[src/rtl/control_unit_fsm_pkg.sv]
// Shared definitions for the cs147sec05 control unit: state codes, opcode and
// funct constants, ALU operation codes, CTRL bit positions and a per-instruction
// data-path settings record with helpers that build its common shapes.
package control_unit_fsm_pkg;

  localparam int CTRL_WIDTH     = 32;
  localparam int ALU_OPRN_WIDTH = 6;

  typedef enum logic [2:0] {
    S_IDLE   = 3'd0,
    S_FETCH  = 3'd1,
    S_DECODE = 3'd2,
    S_EXE    = 3'd3,
    S_MEM    = 3'd4,
    S_WB     = 3'd5
  } state_e;

  // Opcodes
  localparam logic [5:0] OP_RTYPE = 6'h00;
  localparam logic [5:0] OP_ADDI  = 6'h08;
  localparam logic [5:0] OP_MULI  = 6'h1d;
  localparam logic [5:0] OP_ANDI  = 6'h0c;
  localparam logic [5:0] OP_ORI   = 6'h0d;
  localparam logic [5:0] OP_LUI   = 6'h0f;
  localparam logic [5:0] OP_SLTI  = 6'h0a;
  localparam logic [5:0] OP_BEQ   = 6'h04;
  localparam logic [5:0] OP_BNE   = 6'h05;
  localparam logic [5:0] OP_LW    = 6'h23;
  localparam logic [5:0] OP_SW    = 6'h2b;
  localparam logic [5:0] OP_JMP   = 6'h02;
  localparam logic [5:0] OP_JAL   = 6'h03;
  localparam logic [5:0] OP_PUSH  = 6'h1b;
  localparam logic [5:0] OP_POP   = 6'h1c;

  // R-type funct codes
  localparam logic [5:0] FN_ADD = 6'h20;
  localparam logic [5:0] FN_SUB = 6'h22;
  localparam logic [5:0] FN_MUL = 6'h2c;
  localparam logic [5:0] FN_AND = 6'h24;
  localparam logic [5:0] FN_OR  = 6'h25;
  localparam logic [5:0] FN_NOR = 6'h27;
  localparam logic [5:0] FN_SLT = 6'h2a;
  localparam logic [5:0] FN_SLL = 6'h01;
  localparam logic [5:0] FN_SRL = 6'h02;
  localparam logic [5:0] FN_JR  = 6'h08;

  // ALU operation codes
  localparam logic [ALU_OPRN_WIDTH-1:0] ALU_ADD = 6'd1;
  localparam logic [ALU_OPRN_WIDTH-1:0] ALU_SUB = 6'd2;
  localparam logic [ALU_OPRN_WIDTH-1:0] ALU_MUL = 6'd3;
  localparam logic [ALU_OPRN_WIDTH-1:0] ALU_SHR = 6'd4;
  localparam logic [ALU_OPRN_WIDTH-1:0] ALU_SHL = 6'd5;
  localparam logic [ALU_OPRN_WIDTH-1:0] ALU_AND = 6'd6;
  localparam logic [ALU_OPRN_WIDTH-1:0] ALU_OR  = 6'd7;
  localparam logic [ALU_OPRN_WIDTH-1:0] ALU_NOR = 6'd8;
  localparam logic [ALU_OPRN_WIDTH-1:0] ALU_SLT = 6'd9;

  // CTRL bit positions; bits above CB_PC_LOAD are always zero
  localparam int CB_PC_LOAD  = 28;
  localparam int CB_SP_LOAD  = 27;
  localparam int CB_PC_SEL_1 = 26;
  localparam int CB_PC_SEL_2 = 25;
  localparam int CB_PC_SEL_3 = 24;
  localparam int CB_R1_SEL_1 = 23;
  localparam int CB_IR_LOAD  = 22;
  localparam int CB_WA_SEL_1 = 21;
  localparam int CB_WA_SEL_2 = 20;
  localparam int CB_WA_SEL_3 = 19;
  localparam int CB_WD_SEL_1 = 18;
  localparam int CB_WD_SEL_2 = 17;
  localparam int CB_WD_SEL_3 = 16;
  localparam int CB_OP1_SEL_1 = 15;
  localparam int CB_OP2_SEL_1 = 14;
  localparam int CB_OP2_SEL_2 = 13;
  localparam int CB_OP2_SEL_3 = 12;
  localparam int CB_OP2_SEL_4 = 11;
  localparam int CB_REG_R    = 10;
  localparam int CB_REG_W    = 9;
  localparam int CB_ALU_MSB  = 8;
  localparam int CB_ALU_LSB  = 3;
  localparam int CB_MA_SEL_1 = 2;
  localparam int CB_MA_SEL_2 = 1;
  localparam int CB_MD_SEL_1 = 0;

  // Everything one instruction needs from the data path, independent of state
  typedef struct packed {
    logic                      r1_sel_1;
    logic                      op1_sel_1;
    logic                      op2_sel_1;
    logic                      op2_sel_2;
    logic                      op2_sel_3;
    logic                      op2_sel_4;
    logic [ALU_OPRN_WIDTH-1:0] alu_oprn;
    logic                      reg_w;
    logic                      sp_load;
    logic                      wa_sel_1;
    logic                      wa_sel_2;
    logic                      wa_sel_3;
    logic                      wd_sel_1;
    logic                      wd_sel_2;
    logic                      wd_sel_3;
    logic                      pc_sel_1;
    logic                      pc_sel_3;
    logic                      br_eq;
    logic                      br_ne;
    logic                      mem_read;
    logic                      mem_write;
    logic                      ma_sel_1;
    logic                      md_sel_1;
  } inst_info_t;

  // No-op: next PC is pc+1, nothing written, no memory access
  function automatic inst_info_t info_nop();
    inst_info_t i;
    i = {$bits(inst_info_t){1'b0}};
    i.pc_sel_1 = 1'b1;
    i.pc_sel_3 = 1'b1;
    return i;
  endfunction

  // Register-register ALU op writing rd
  function automatic inst_info_t info_rtype(input logic [ALU_OPRN_WIDTH-1:0] alu);
    inst_info_t i;
    i = info_nop();
    i.op2_sel_4 = 1'b1;
    i.alu_oprn  = alu;
    i.reg_w     = 1'b1;
    i.wa_sel_3  = 1'b1;
    i.wd_sel_3  = 1'b1;
    return i;
  endfunction

  // Register-immediate ALU op writing rt; sext picks sign- over zero-extension
  function automatic inst_info_t info_imm(input logic [ALU_OPRN_WIDTH-1:0] alu,
                                          input logic sext);
    inst_info_t i;
    i = info_nop();
    i.op2_sel_2 = sext;
    i.alu_oprn  = alu;
    i.reg_w     = 1'b1;
    i.wa_sel_1  = 1'b1;
    i.wa_sel_3  = 1'b1;
    i.wd_sel_3  = 1'b1;
    return i;
  endfunction

endpackage

[src/rtl/control_unit_fsm_ctrl_decode.sv]
// Combinational map from (state, opcode, funct, zero_q) to the CTRL word and
// the memory strobes. Operand/ALU selects appear in EXE and are held through
// MEM and WB; write-back and PC selects are only driven in WB.
module control_unit_fsm_ctrl_decode
  import control_unit_fsm_pkg::*;
(
  input  state_e                state,
  input  logic [5:0]            opcode,
  input  logic [5:0]            funct,
  input  logic                  zero_q,
  output logic [CTRL_WIDTH-1:0] ctrl,
  output logic                  read,
  output logic                  write
);

  inst_info_t info_s;

  // Operand-side fields shared by EXE, MEM and WB
  function automatic logic [CTRL_WIDTH-1:0] operand_bits(input inst_info_t i);
    logic [CTRL_WIDTH-1:0] w;
    w = {CTRL_WIDTH{1'b0}};
    w[CB_R1_SEL_1]  = i.r1_sel_1;
    w[CB_OP1_SEL_1] = i.op1_sel_1;
    w[CB_OP2_SEL_1] = i.op2_sel_1;
    w[CB_OP2_SEL_2] = i.op2_sel_2;
    w[CB_OP2_SEL_3] = i.op2_sel_3;
    w[CB_OP2_SEL_4] = i.op2_sel_4;
    w[CB_ALU_MSB:CB_ALU_LSB] = i.alu_oprn;
    return w;
  endfunction

  // Classify the instruction into the data-path settings it needs
  always_comb begin
    info_s = info_nop();
    case (opcode)
      OP_RTYPE: begin
        case (funct)
          FN_ADD: info_s = info_rtype(ALU_ADD);
          FN_SUB: info_s = info_rtype(ALU_SUB);
          FN_MUL: info_s = info_rtype(ALU_MUL);
          FN_AND: info_s = info_rtype(ALU_AND);
          FN_OR:  info_s = info_rtype(ALU_OR);
          FN_NOR: info_s = info_rtype(ALU_NOR);
          FN_SLT: info_s = info_rtype(ALU_SLT);
          FN_SLL: begin
            info_s = info_rtype(ALU_SHL);
            info_s.op2_sel_4 = 1'b0;
            info_s.op2_sel_3 = 1'b1;
            info_s.op2_sel_1 = 1'b1;
          end
          FN_SRL: begin
            info_s = info_rtype(ALU_SHR);
            info_s.op2_sel_4 = 1'b0;
            info_s.op2_sel_3 = 1'b1;
            info_s.op2_sel_1 = 1'b1;
          end
          FN_JR:   info_s.pc_sel_1 = 1'b0;
          default: info_s = info_nop();
        endcase
      end
      OP_ADDI: info_s = info_imm(ALU_ADD, 1'b1);
      OP_MULI: info_s = info_imm(ALU_MUL, 1'b1);
      OP_SLTI: info_s = info_imm(ALU_SLT, 1'b1);
      OP_ANDI: info_s = info_imm(ALU_AND, 1'b0);
      OP_ORI:  info_s = info_imm(ALU_OR, 1'b0);
      OP_LUI: begin
        info_s.reg_w    = 1'b1;
        info_s.wa_sel_1 = 1'b1;
        info_s.wa_sel_3 = 1'b1;
        info_s.wd_sel_2 = 1'b1;
        info_s.wd_sel_3 = 1'b1;
      end
      OP_BEQ: begin
        info_s.op2_sel_4 = 1'b1;
        info_s.alu_oprn  = ALU_SUB;
        info_s.br_eq     = 1'b1;
      end
      OP_BNE: begin
        info_s.op2_sel_4 = 1'b1;
        info_s.alu_oprn  = ALU_SUB;
        info_s.br_ne     = 1'b1;
      end
      OP_LW: begin
        info_s = info_imm(ALU_ADD, 1'b1);
        info_s.wd_sel_1 = 1'b1;
        info_s.mem_read = 1'b1;
      end
      OP_SW: begin
        info_s.op2_sel_2 = 1'b1;
        info_s.alu_oprn  = ALU_ADD;
        info_s.mem_write = 1'b1;
      end
      OP_JMP: info_s.pc_sel_3 = 1'b0;
      OP_JAL: begin
        info_s.pc_sel_3 = 1'b0;
        info_s.reg_w    = 1'b1;
        info_s.wa_sel_2 = 1'b1;
      end
      OP_PUSH: begin
        // r0 is routed through r1 so it can be stored at sp, then sp-1
        info_s.r1_sel_1  = 1'b1;
        info_s.op1_sel_1 = 1'b1;
        info_s.op2_sel_3 = 1'b1;
        info_s.alu_oprn  = ALU_SUB;
        info_s.sp_load   = 1'b1;
        info_s.mem_write = 1'b1;
        info_s.ma_sel_1  = 1'b1;
        info_s.md_sel_1  = 1'b1;
      end
      OP_POP: begin
        // Read from sp+1 into r0 and move sp to sp+1
        info_s.op1_sel_1 = 1'b1;
        info_s.op2_sel_3 = 1'b1;
        info_s.alu_oprn  = ALU_ADD;
        info_s.sp_load   = 1'b1;
        info_s.reg_w     = 1'b1;
        info_s.wd_sel_1  = 1'b1;
        info_s.wd_sel_3  = 1'b1;
        info_s.mem_read  = 1'b1;
      end
      default: info_s = info_nop();
    endcase
  end

  // Assemble CTRL and the memory strobes for the current state
  always_comb begin
    ctrl  = {CTRL_WIDTH{1'b0}};
    read  = 1'b0;
    write = 1'b0;
    case (state)
      S_IDLE: begin
        ctrl = {CTRL_WIDTH{1'b0}};
      end
      S_FETCH: begin
        // IR is still stale here, so nothing depends on the instruction
        read = 1'b1;
        ctrl[CB_MA_SEL_2] = 1'b1;
        ctrl[CB_IR_LOAD]  = 1'b1;
      end
      S_DECODE: begin
        ctrl[CB_REG_R]    = 1'b1;
        ctrl[CB_R1_SEL_1] = info_s.r1_sel_1;
      end
      S_EXE: begin
        ctrl = operand_bits(info_s);
        ctrl[CB_REG_R] = 1'b1;
      end
      S_MEM: begin
        ctrl = operand_bits(info_s);
        ctrl[CB_REG_R]    = 1'b1;
        ctrl[CB_MA_SEL_1] = info_s.ma_sel_1;
        ctrl[CB_MD_SEL_1] = info_s.md_sel_1;
        read  = info_s.mem_read;
        write = info_s.mem_write;
      end
      S_WB: begin
        ctrl = operand_bits(info_s);
        ctrl[CB_PC_LOAD]  = 1'b1;
        ctrl[CB_SP_LOAD]  = info_s.sp_load;
        ctrl[CB_REG_W]    = info_s.reg_w;
        ctrl[CB_PC_SEL_1] = info_s.pc_sel_1;
        ctrl[CB_PC_SEL_2] = (info_s.br_eq & zero_q) | (info_s.br_ne & ~zero_q);
        ctrl[CB_PC_SEL_3] = info_s.pc_sel_3;
        ctrl[CB_WA_SEL_1] = info_s.wa_sel_1;
        ctrl[CB_WA_SEL_2] = info_s.wa_sel_2;
        ctrl[CB_WA_SEL_3] = info_s.wa_sel_3;
        ctrl[CB_WD_SEL_1] = info_s.wd_sel_1;
        ctrl[CB_WD_SEL_2] = info_s.wd_sel_2;
        ctrl[CB_WD_SEL_3] = info_s.wd_sel_3;
      end
      default: begin
        ctrl = {CTRL_WIDTH{1'b0}};
      end
    endcase
  end

endmodule

[src/rtl/control_unit_fsm.sv]
// Multicycle sequencer for the cs147sec05 data path. Steps every instruction
// through FETCH, DECODE, EXE, MEM, WB and captures the ALU zero flag at the end
// of EXE for the branch decision in WB.
module control_unit_fsm
  import control_unit_fsm_pkg::*;
(
  input  logic                  CLK,
  input  logic                  RST,
  input  logic [31:0]           INSTRUCTION,
  input  logic                  ZERO,
  output logic [CTRL_WIDTH-1:0] CTRL,
  output logic                  READ,
  output logic                  WRITE,
  output logic [2:0]            STATE
);

  state_e state_r;
  state_e next_state_s;
  logic   zero_q_r;
  logic   unused_instr_s;

  // Register, address and immediate fields are consumed by the data path only
  assign unused_instr_s = ^INSTRUCTION[25:6];
  assign STATE = state_r;

  // State register
  always_ff @(posedge CLK or negedge RST) begin
    if (!RST) begin
      state_r <= S_IDLE;
    end else begin
      state_r <= next_state_s;
    end
  end

  // Fixed five-step sequence; illegal codes recover into FETCH
  always_comb begin
    next_state_s = S_FETCH;
    case (state_r)
      S_IDLE:   next_state_s = S_FETCH;
      S_FETCH:  next_state_s = S_DECODE;
      S_DECODE: next_state_s = S_EXE;
      S_EXE:    next_state_s = S_MEM;
      S_MEM:    next_state_s = S_WB;
      S_WB:     next_state_s = S_FETCH;
      default:  next_state_s = S_FETCH;
    endcase
  end

  // Capture the zero flag produced by the EXE-stage ALU operation
  always_ff @(posedge CLK or negedge RST) begin
    if (!RST) begin
      zero_q_r <= 1'b0;
    end else if (state_r == S_EXE) begin
      zero_q_r <= ZERO;
    end else begin
      zero_q_r <= zero_q_r;
    end
  end

  control_unit_fsm_ctrl_decode u_ctrl_decode (
    .state  (state_r),
    .opcode (INSTRUCTION[31:26]),
    .funct  (INSTRUCTION[5:0]),
    .zero_q (zero_q_r),
    .ctrl   (CTRL),
    .read   (READ),
    .write  (WRITE)
  );

endmodule

[config.mk]
export PLATFORM = ihp-sg13g2
export DESIGN_NAME = control_unit_fsm
export DESIGN_NICKNAME = d
export VERILOG_FILES = /design/src/rtl/control_unit_fsm_pkg.sv /design/src/rtl/control_unit_fsm_ctrl_decode.sv /design/src/rtl/control_unit_fsm.sv
export SDC_FILE = /design/constraint.sdc
export NUM_CORES = 1
export LEC_CHECK = 0
export ABC_AREA = 1
export BUFFER_PORTS_ARGS = -buffer_cell sg13g2_buf_2
export CORE_AREA = 25 25 88 91
export CTS_BUF_LIST = sg13g2_buf_4
export DETAILED_ROUTE_END_ITERATION = 8
export DIE_AREA = 0 0 113 116
export PLACE_DENSITY = 0.83
export REMOVE_ABC_BUFFERS = 1
export SLEW_MARGIN = 30
export SYNTH_ARGS = -nofsm -noshare
export SYNTH_HDL_FRONTEND = slang
export SYNTH_SLANG_ARGS = --single-unit
[constraint.sdc]
create_clock -name CLK -period 1.63 [get_ports CLK]
set_clock_uncertainty 0.05 [all_clocks]
set_input_delay 0.326 -clock CLK [delete_from_list [all_inputs] [get_ports CLK]]
set_output_delay 0.326 -clock CLK [all_outputs]
set_load 0.03 [all_outputs]
==> summary.md, run 1 <==
| Metric | Value |
|---|---|
| Run status | `finished with violations` |
| Violated checks | `negative setup slack` |
| Reg2reg setup slack | `870 ps` |
| Max_slew headroom | `92.1%` |
| Ports | `72` |
| CP peak stage delay | `220 ps` |
| N_taps | `0` |
| Clock-pin slew on the worst setup and hold paths | `30 ps` |
| GPL Wtd Cong | `0.563` |
| Synth area leaders | `dfrbpq_1 (14%), nand2_1 (14%), nor2_1 (13%), inv_1 (11%), nand3_1 (8.9%)` |
| Num CTS Buffers | `3` |
| # setup viols final | `1` |
| Mapped Area | `0.00143 mm^2` |
| Layout cell share with drive strength beyond 1 | `33.8%` |
| Core area | `0.00401 mm^2` |
| Initial Util | `35.6%` |
| Vias/cell | `5.24` |
| Post-Route WL | `4.69 mm` |
| H-Tree Depth | `1` |
| Switching Share | `25.6%` |
| Ys Warns | `1` |
| DR WL/cell | `21.1 um` |
| Crit. End Element | `primary output` |
| Root Buffer | `buf_4` |
| Slew Viols, Final | `0` |
| Worst skew pair latency | `150 ps` |
| Unique cell type count in the Yosys netlist | `24` |
| Worst hold path startpoint | `zero_q_r$_DFFE_PN0P_` |
| End of the worst hold path | `zero_q_r$_DFFE_PN0P_` |
| Critical Path RT | `1250 ps` |
| CTS Buffer Depth | `2` |
| Dominant synthesized flop cell | `dfrbpq_1` |
| Final setup TNS | `-10.1 ps` |
| DIE WIDTH | `113 um` |
| Final hold vios | `0` |
| Mapped Cells | `156` |
| FMAX | `610 MHz` |
| Pin count of the biggest net entering global routing | `8` |
| CTS tree | `done` |
| Die ar. | `0.0131 mm^2` |
| Power share of the clock group | `28.8%` |
| Worst IR drop on VDD | `1.24 mV` |
| HPWL Detailed | `3.78 mm` |
| Flops & latches, synth | `4` |
| Count leader, synth | `inv_1` |
| Slew of the pin with the lowest slew margin | `199 ps` |
| Maximum Capacitance Violations | `0` |
| Seq/Total Area, Yosys | `13.7%` |
| Kind of critical path | `in -> out` |
| Slowest cell on crit path | `nor4_2` |
| Area growth syn-to-layout | `50.8%` |
| Reg2Reg Depth | `4` |
| HP Class | `reg -> reg` |
| Ant diodes | `0` |
| Pleak | `128 nW` |
| Fin area | `0.00215 mm^2` |
| PortBufs | `46` |
| RSZ-0062 raised after global routing | `true` |
| Top-area cell type share of the netlist area | `13.7%` |
| Cell taking the most area after synthesis | `dfrbpq_1` |
| Pre-antenna DRT Iters | `4` |
| Std cell rows | `17` |
| Comb pwr share | `29.8%` |
| Die height | `116 um` |
| Flop pwr share | `41.4%` |
| Largest fanout on the critical path | `6` |
| Detail Route Antenna Nets | `0` |
| Nets@finish | `259` |
| CTS sink cnt | `4` |
| Grt total ovfl | `0` |
| Min-Delay Path Depth | `1` |
| Max-fanout violation count | `0` |
| Finished Core Util | `53.6%` |
| DRC violation count after routing | `0` |
| Vias in the first global route | `1,070` |
| WP data arrival | `1260 ps` |
| Startpoint types | `primary input` |
| Crit path from | `INSTRUCTION[31]` |
| Fin worst setup slack | `-10.1 ps` |
| Crit path cell chain | `buf_16 -> nor2_2 -> nand3_1 -> nor4_2 -> buf_1 -> nor2b_1 -> a21oi_1 -> buf_4` |
| Worst R2R End | `STATE[1]$_DFF_PN0_` |
| GR Util All Layers | `4.43%` |
| Cell Pwr Density | `147 mW/mm^2` |
| Cell-internal power | `0.000235 W` |
| Net switching power | `0.0000807 W` |
| Post-Syn Area per Cell | `9.14 um^2` |
| Reg2reg start | `STATE[0]$_DFF_PN0_` |
| Via Count | `1,164` |
| First-pass GRT wire length | `6.57 mm` |
| Initial antenna violation count | `0` |
| Tmin final | `1640 ps` |
| Starting DRT DRC Count | `90` |
| Tcrit/Tclk final | `101%` |
| Post-synth top cells | `inv_1 (29), nand2_1 (27), nor2_1 (26)` |
| Placement Cell Area | `0.00187 mm^2` |
-- routing by layer --
metal	global-route usage, %	vias up	wire, um
Metal1	-	610	-
Metal5	0	-	0
Metal4	0	0	116
Metal2	9.77	519	2330
Metal3	8.06	35	2240
-- power groups by stage --
stage | Combinational [W] | Sequential (W) | Clock (W)
floorplan | 0.0000471 | 0.000132 | 0
global placement | 0.0000778 | 0.000132 | 0
detailed placement | 0.0000790 | 0.000132 | 0
CTS | 0.0000793 | 0.000131 | 0.0000924
global route | 0.000103 | 0.000131 | 0.000101
finish | 0.0000940 | 0.000131 | 0.0000909
-- metrics by stage --
step / instances / setup slack (ps) / hold slack (ps) / power [W]
final: 222 / -10.1 / 286 / 0.000316
after global routing: 222 / -89.4 / 305 / 0.000335
after CTS: 209 / 5.81 / 294 / 0.000302
after detailed placement: 206 / 2.69 / 278 / 0.000211
after global placement: 206 / 16.1 / 265 / 0.000209
after floorplan: 153 / -77.9 / 257 / 0.000179
-- repair_timing --
action,4_1_cts,5_1_grt
setup buffers,0,13
hold buffers,0,0
endpoints found under the setup margin,1,13
pin swaps,1,7
gates resized for setup,0,20
-- cell usage in the layout, fill, tap and decap left out --
cell type / n
a21oi_1: 12
a21oi_2: 1
and2_1: 3
and3_1: 1
buf_1: 20
buf_16: 1
buf_2: 40
buf_4: 5
buf_8: 3
dfrbpq_1: 4
inv_1: 29
inv_2: 1
mux2_1: 1
nand2_1: 24
nand2_2: 7
nand2b_1: 2
nand3_1: 14
nand3b_1: 2
nand4_1: 2
nor2_1: 22
nor2_2: 11
nor2b_1: 1
nor2b_2: 2
nor3_1: 1
nor3_2: 3
nor4_1: 1
nor4_2: 1
o21ai_1: 3
tielo: 5
-- sequential cells by signal, indices dropped and copies added, names as in the netlist --
register,count
zero_q_r,1
STATE,3
-- critical path, delay by kind of cell --
| kind | cells | cell delay (ps) |
|---|---|---|
| buffers and inverters | 3 | 320 |
| and+or+nand+nor | 4 | 540 |
| AOI/OAI and AO/OA | 1 | 90 |
-- layout make-up --
class	count	area (um^2)
flip-flops and latches	4	196
clock buffers	3	43.5
multi-input cells	114	1060
inverters	30	165
tie cells	5	36.3
repair buffers	66	653
fillers	259	1860
-- worst max path at each step --
stage / cells after the start / end
3_3_place_gp: 9 / CTRL[9]
3_5_place_dp: 9 / CTRL[9]
4_1_cts: 9 / CTRL[9]
5_1_grt: 8 / CTRL[5]
6_report: 8 / CTRL[5]
2_1_floorplan: 8 / CTRL[9]
-- cells by family after synthesis --
group                  Yosys count  share of synthesized area, %
flip-flops                       4                          13.7
AO/OA/AOI/OAI                   16                          10.2
AND/OR/NAND/NOR                 97                          59.2
buffers and inverters           37                          15.1
other                            1                         0.509
multiplexers                     1                          1.27
Note: power is estimated with default switching activity, not from simulation.
==> run 2, diff against run 1 <==
--- a/config.mk
+++ b/config.mk
@@ -11,9 +11,11 @@
 export CTS_BUF_LIST = sg13g2_buf_4
 export DETAILED_ROUTE_END_ITERATION = 8
 export DIE_AREA = 0 0 113 116
-export PLACE_DENSITY = 0.83
+export MAX_ROUTING_LAYER = Metal4
+export PLACE_DENSITY = 0.86
 export REMOVE_ABC_BUFFERS = 1
 export SLEW_MARGIN = 30
 export SYNTH_ARGS = -nofsm -noshare
 export SYNTH_HDL_FRONTEND = slang
+export SYNTH_HIERARCHICAL = 1
 export SYNTH_SLANG_ARGS = --single-unit
==> constraint.sdc (replaced) <==
create_clock -name CLK -period 1.83 [get_ports CLK]
set_clock_uncertainty 0.05 [all_clocks]
set_input_delay 0.366 -clock CLK [delete_from_list [all_inputs] [get_ports CLK]]
set_output_delay 0.366 -clock CLK [all_outputs]
set_load 0.03 [all_outputs]
==> run 2 against run 1 <==
Largest power group unchanged. Global-route usage increased by 2.1 points. Largest cell class unchanged. Highest routed layer unchanged. The flow now finishes without violations. Synthesized cell count up 5.8%. Power fell by 13%. Cell count fell by 5.4%.
==> summary.md, run 2 <==
| Metric | Value |
|---|---|
| Run status | `finished clean` |
| Slew of the pin with the lowest slew margin | `210 ps` |
| WP depth | `9` |
| Pre-antenna DRT Iters | `4` |
| Crit. End Element | `primary output` |
| Layout cell share with drive strength beyond 1 | `30.5%` |
| Post-synthesis compound-gate area fraction | `10.6%` |
| RSZ-0062 raised after global routing | `false` |
| Mapped Area | `0.00153 mm^2` |
| Post-synth top cells | `inv_1 (30), nand2_1 (29), nor2_1 (22)` |
| Std cell rows | `17` |
| Dominant synthesized flop cell | `dfrbpq_1` |
| CTS Buffer Depth | `2` |
| Initial antenna violation count | `0` |
| Post-Route WL | `4.40 mm` |
| Ys Warns | `4` |
| Simple-gate portion of the synthesized area | `57.1%` |
| Area growth syn-to-layout | `25.7%` |
| CTS resizes | `0` |
| First-pass GRT wire length | `6.93 mm` |
| Reg2Reg Depth | `4` |
| XOR/XNOR Fraction of Synth Area | `0.946%` |
| Slew Viols, Final | `0` |
| H-Tree Depth | `1` |
| Most frequent cells in the layout | `buf_2 (46), inv_1 (30), nand2_1 (29)` |
| FF+latch area | `196 um^2` |
| Ports | `72` |
| GR Util All Layers | `6.49%` |
| Root Buffer | `buf_4` |
| Vias/cell | `5.21` |
| Critical Path RT | `1410 ps` |
| Flops & latches, synth | `4` |
| Buffers & Inverters on Critical Path | `2` |
| N_taps | `0` |
| Starting DRT DRC Count | `61` |
| DIE WIDTH | `113 um` |
| Filler instances | `280` |
| GPL Wtd Cong | `0.695` |
| Count leader, synth | `inv_1` |
| FMAX | `602 MHz` |
| DRC violation count after routing | `0` |
| Core area | `0.00401 mm^2` |
| Total power draw | `0.000274 W` |
| Crit path cell chain | `buf_2 -> nand2_1 -> nor3_1 -> nor2_1 -> nand2_1 -> nor3_1 -> nor2b_1 -> nor2b_2 -> buf_2` |
| Largest family of logic cells by synthesized area | `simple AND/OR/NAND/NOR gates` |
| Post-route non-filler standard cell count | `210` |
| Top cell family by delay on the critical path | `simple AND/OR/NAND/NOR gates` |
| Slowest cell on crit path | `nor3_1` |
| Post-Syn Area per Cell | `9.30 um^2` |
| Startpoint types | `primary input` |
| Largest fanout on the critical path | `5` |
| Mapped Cells | `165` |
| CP peak stage delay | `200 ps` |
| Top-area cell type share of the netlist area | `13.7%` |
| Cell total after placement | `207` |
| Die height | `116 um` |
| Max-fanout violation count | `0` |
| # hold bufs at CTS | `0` |
| Final setup TNS | `0 ps` |
| DR WL/cell | `21.0 um` |
| Maximum Capacitance Violations | `0` |
| Detail Route Antenna Nets | `0` |
| Grt total ovfl | `0` |
| # setup viols final | `0` |
| Setup bufs post-CTS | `0` |
| Max FFs per register | `3` |
| Vias in the first global route | `1,106` |
| Area of the multi-input gates | `0.00105 mm^2` |
| CTS tree | `done` |
| Most common cell after layout, fill and taps aside | `buf_2` |
| Worst IR drop on VDD | `1.39 mV` |
| HP Class | `reg -> reg` |
| Cell Pwr Density | `142 mW/mm^2` |
| PortBufs | `46` |
| CTS sink cnt | `4` |
| Cell taking the most area after synthesis | `nand2_1` |
| Max_slew headroom | `91.6%` |
| Tmin final | `1660 ps` |
| Final hold vios | `0` |
| Via Count | `1,095` |
| Min-Delay Path Depth | `2` |
| Pin count of the biggest net entering global routing | `9` |
| Initial Util | `38.3%` |
| Ant diodes | `0` |
| Nets@finish | `247` |
| Num CTS Buffers | `3` |
| WP data arrival | `1240 ps` |
| Post-synthesis mux area share | `0%` |
| Worst skew pair latency | `160 ps` |
| Unique cell type count in the Yosys netlist | `26` |
| Pleak | `134 nW` |
| Die ar. | `0.0131 mm^2` |
| Kind of critical path | `in -> out` |
| Tcrit/Tclk final | `90.7%` |
| Seq/Total Area, Yosys | `12.8%` |
| Synth area leaders | `nand2_1 (14%), dfrbpq_1 (13%), inv_1 (11%), nor2_1 (10%), nand3_1 (9.5%)` |
| HPWL Detailed | `3.71 mm` |
| Clock-pin slew on the worst setup and hold paths | `30 ps` |
==> run 2: path summary, 6_finish.rpt <==
kind                                      startpoint                   end  slack [ps]
worst max-delay path                 INSTRUCTION[28]              CTRL[16]         170
worst min-delay path            zero_q_r$_DFFE_PN0P_  zero_q_r$_DFFE_PN0P_         250
worst max register to register    STATE[0]$_DFF_PN0_  zero_q_r$_DFFE_PN0P_        1140
worst min register to register  zero_q_r$_DFFE_PN0P_  zero_q_r$_DFFE_PN0P_         250
max in group asynchronous                        RST    STATE[1]$_DFF_PN0_        1350
min in group asynchronous                        RST    STATE[0]$_DFF_PN0_         350
==> run 2: stage by stage <==
step           cell area [um^2]  hold slack (ps)  util, %  worst slack [ps]
5_1_grt                    1930              273     48.1              26.0
2_1_floorplan              1470              224        -               214
3_5_place_dp               1890              238     47.0               173
3_3_place_gp               1890              239     47.0               172
6_report                   1930              247     48.1               170
4_1_cts                    1930              248     48.1               172
==> run 2: cell families (layout without fill, tap and decap cells) <==
logic type,count (synthesis),after routing
xor+xnor,1,1
buf+inv,40,81
flops,4,4
other cells,1,5
compound gates,17,17
simple gates,102,102
==> run 2: final cells by class <==
| type | instances | share of cell area [%] |
|---|---|---|
| tie | 5 | 1.88 |
| inverter | 32 | 9.41 |
| multi-input combinational | 120 | 54.7 |
| sequential | 4 | 10.2 |
| timing repair buffer | 46 | 21.6 |
| clock buffer | 3 | 2.26 |
==> run 2: where the power goes <==
part / internal [W] / total, W / switching (W)
Clock: 0.0000596 / 0.0000908 / 0.0000310
Sequential: 0.000116 / 0.000116 / 0.000000424
Combinational: 0.0000220 / 0.0000671 / 0.0000451
==> run 2: worst reg2reg max path: cells and delay by family, from the launching register on <==
kind	cells	stage delay, ps
simple gates	4	270
flops	1	260
==> run 2: per-layer routing <==
| metal | wire [um] | global-route usage, % | part of all wire [%] | up-vias |
|---|---|---|---|---|
| Metal5 | 0 | - | 0 | - |
| Metal4 | 90 | 0.246 | 2.0 | 0 |
| Metal3 | 1940 | 7.28 | 44 | 22 |
| Metal2 | 2370 | 11.7 | 54 | 471 |
| Metal1 | - | - | - | 602 |
==> run 3, diff against run 2 <==
--- a/config.mk
+++ b/config.mk
@@ -7,12 +7,14 @@
 export LEC_CHECK = 0
 export ABC_AREA = 1
 export BUFFER_PORTS_ARGS = -buffer_cell sg13g2_buf_2
-export CORE_AREA = 25 25 88 91
+export CELL_PAD_IN_SITES_DETAIL_PLACEMENT = 1
+export CELL_PAD_IN_SITES_GLOBAL_PLACEMENT = 1
+export CORE_MARGIN = 25
+export CORE_UTILIZATION = 28
 export CTS_BUF_LIST = sg13g2_buf_4
 export DETAILED_ROUTE_END_ITERATION = 8
-export DIE_AREA = 0 0 113 116
 export MAX_ROUTING_LAYER = Metal4
-export PLACE_DENSITY = 0.86
+export PLACE_DENSITY = 0.93
 export REMOVE_ABC_BUFFERS = 1
 export SLEW_MARGIN = 30
 export SYNTH_ARGS = -nofsm -noshare
==> run 3 against run 2 <==
Sequential share of layout area unchanged. Cell count unchanged. Non-clock buffer count did not move. Largest cell class unchanged. Clock power shrank 5.6%. Wire length up 9.3%. Flip-flop and latch count unchanged. Global-route usage shrank 0.64 points. Setup slack lost 7.8 ps. Power shrank 1.6%. First-iteration DRC count shrank 56%. Sequential power barely moved. Die area up 17%.
==> summary.md, run 3 (synthesized netlist as in run 2, its figures left out) <==
| Metric | Value |
|---|---|
| Run status | `finished clean` |
| Detail Route Antenna Nets | `0` |
| Kind of critical path | `in -> out` |
| Slowest cell on crit path | `nand3_1` |
| Area of the multi-input gates | `0.00105 mm^2` |
| WP data arrival | `1250 ps` |
| Starting DRT DRC Count | `27` |
| Die height | `124 um` |
| H-Tree Depth | `1` |
| Max FFs per register | `3` |
| Initial Util | `29.1%` |
| Via Count | `1,091` |
| First-pass GRT wire length | `7.41 mm` |
| Total power draw | `0.000270 W` |
| Crit path cell chain | `buf_2 -> nor2_2 -> nand3_1 -> nor2_1 -> a21oi_2 -> nand3_1 -> nand2_2 -> nand2_1 -> buf_2` |
| Slew Viols, Final | `0` |
| Pre-antenna DRT Iters | `4` |
| GR Layer Usage Metal2 | `10.8%` |
| Maximum Capacitance Violations | `0` |
| GPL Wtd Cong | `0.657` |
| Root Buffer | `buf_4` |
| Worst IR drop on VDD | `2.40 mV` |
| HP Class | `reg -> reg` |
| Place WS | `153 ps` |
| CTS tree | `done` |
| CTS Buffer Depth | `2` |
| N_taps | `0` |
| Worst Hold Slack | `264 ps` |
| # setup viols final | `0` |
| Crit. End Element | `primary output` |
| Vias/cell | `5.20` |
| Largest fanout on the critical path | `5` |
| Pleak | `193 nW` |
| DIE WIDTH | `124 um` |
| DR WL/cell | `22.9 um` |
| FF+latch area | `196 um^2` |
| RSZ-0062 raised after global routing | `false` |
| Final hold vios | `0` |
| Max-fanout violation count | `0` |
| Startpoint types | `primary input` |
| Comb pwr share | `25.1%` |
| Cell Pwr Density | `140 mW/mm^2` |
| Cell total after placement | `207` |
| Tcrit/Tclk final | `91.2%` |
| Vias in the first global route | `1,123` |
| Critical Path RT | `1410 ps` |
| Post-route non-filler standard cell count | `210` |
| Ant diodes | `0` |
| DRC violation count after routing | `0` |
| Final setup TNS | `0 ps` |
| Fin worst setup slack | `162 ps` |
| Switching Share | `26.8%` |
| CP peak stage delay | `200 ps` |
| Area growth syn-to-layout | `25.7%` |
| Layout cell share with drive strength beyond 1 | `30.5%` |
| Most common cell after layout, fill and taps aside | `buf_2` |
| Flop pwr share | `43.1%` |
| PortBufs | `46` |
| Initial antenna violation count | `0` |
| Most frequent cells in the layout | `buf_2 (46), inv_1 (30), nand2_1 (29)` |
| Pin count of the biggest net entering global routing | `9` |
| Ports | `72` |
| Power share of the clock group | `31.7%` |
| Num CTS Buffers | `3` |
| Core area | `0.00527 mm^2` |
| GR Util All Layers | `5.85%` |
| Worst skew pair latency | `150 ps` |
| Grt total ovfl | `0` |
| Cell-internal power | `0.000197 W` |
| Net switching power | `0.0000723 W` |
| Nets@finish | `247` |
| Std cell rows | `19` |
| Slew of the pin with the lowest slew margin | `220 ps` |
| CTS resizes | `0` |
| FMAX | `599 MHz` |
| Tmin final | `1670 ps` |
| Die ar. | `0.0154 mm^2` |
| GR Layer Usage Metal4 | `0%` |
| CTS sink cnt | `4` |
| HPWL Detailed | `4.31 mm` |
| Clock-pin slew on the worst setup and hold paths | `30 ps` |
| GRT busiest layer | `Metal2` |
| Reg2reg setup slack | `1140 ps` |
| Global routing usage on Metal3 | `6.50%` |
| # hold bufs at CTS | `0` |
| Post-Route WL | `4.81 mm` |
| Max_slew headroom | `91.2%` |
| Setup bufs post-CTS | `0` |
| Filler instances | `451` |
==> run 3: worst max-delay path: cells and delay by family <==
family / cells / cell delay, ps
buffers and inverters: 2 / 190
AO/OA/AOI/OAI: 1 / 60
AND/OR/NAND/NOR: 6 / 640
==> run 3: path summary, 6_finish.rpt <==
kind                                             end                  from  cells past startpoint
worst min-delay path            zero_q_r$_DFFE_PN0P_  zero_q_r$_DFFE_PN0P_                      2
worst max-delay path                        CTRL[19]       INSTRUCTION[30]                      9
min in group asynchronous       zero_q_r$_DFFE_PN0P_                   RST                      1
worst min register to register  zero_q_r$_DFFE_PN0P_  zero_q_r$_DFFE_PN0P_                      2
max in group asynchronous         STATE[2]$_DFF_PN0_                   RST                      1
worst max register to register  zero_q_r$_DFFE_PN0P_    STATE[0]$_DFF_PN0_                      4
==> run 3: area by class of cell <==
cell class                      instances  area share [%]
Tie cell                                5            1.88
Inverter                               32            9.41
Multi-Input combinational cell        120            54.7
Timing Repair Buffer                   46            21.6
Clock buffer                            3            2.26
Sequential cell                         4            10.2
==> run 3: layer usage <==
metal	wire length, um	part of all wire, %
Metal2	2670	55
Metal3	2090	43
Metal4	60	1.2
Metal5	0	0
==> run 3: power groups by stage <==
stage / logic [W] / registers [W] / clock network (W)
2_1_floorplan: 0.0000388 / 0.000117 / 0
3_3_place_gp: 0.0000658 / 0.000117 / 0
3_5_place_dp: 0.0000673 / 0.000117 / 0
4_1_cts: 0.0000676 / 0.000116 / 0.0000846
5_1_grt: 0.0000761 / 0.000116 / 0.0000894
6_report: 0.0000678 / 0.000116 / 0.0000857
==> run 3: stage by stage <==
stage / cell area (um^2) / util [%]
2_1_floorplan: 1470 / -
3_3_place_gp: 1890 / 35.7
3_5_place_dp: 1890 / 35.7
4_1_cts: 1930 / 36.6
5_1_grt: 1930 / 36.6
6_report: 1930 / 36.6
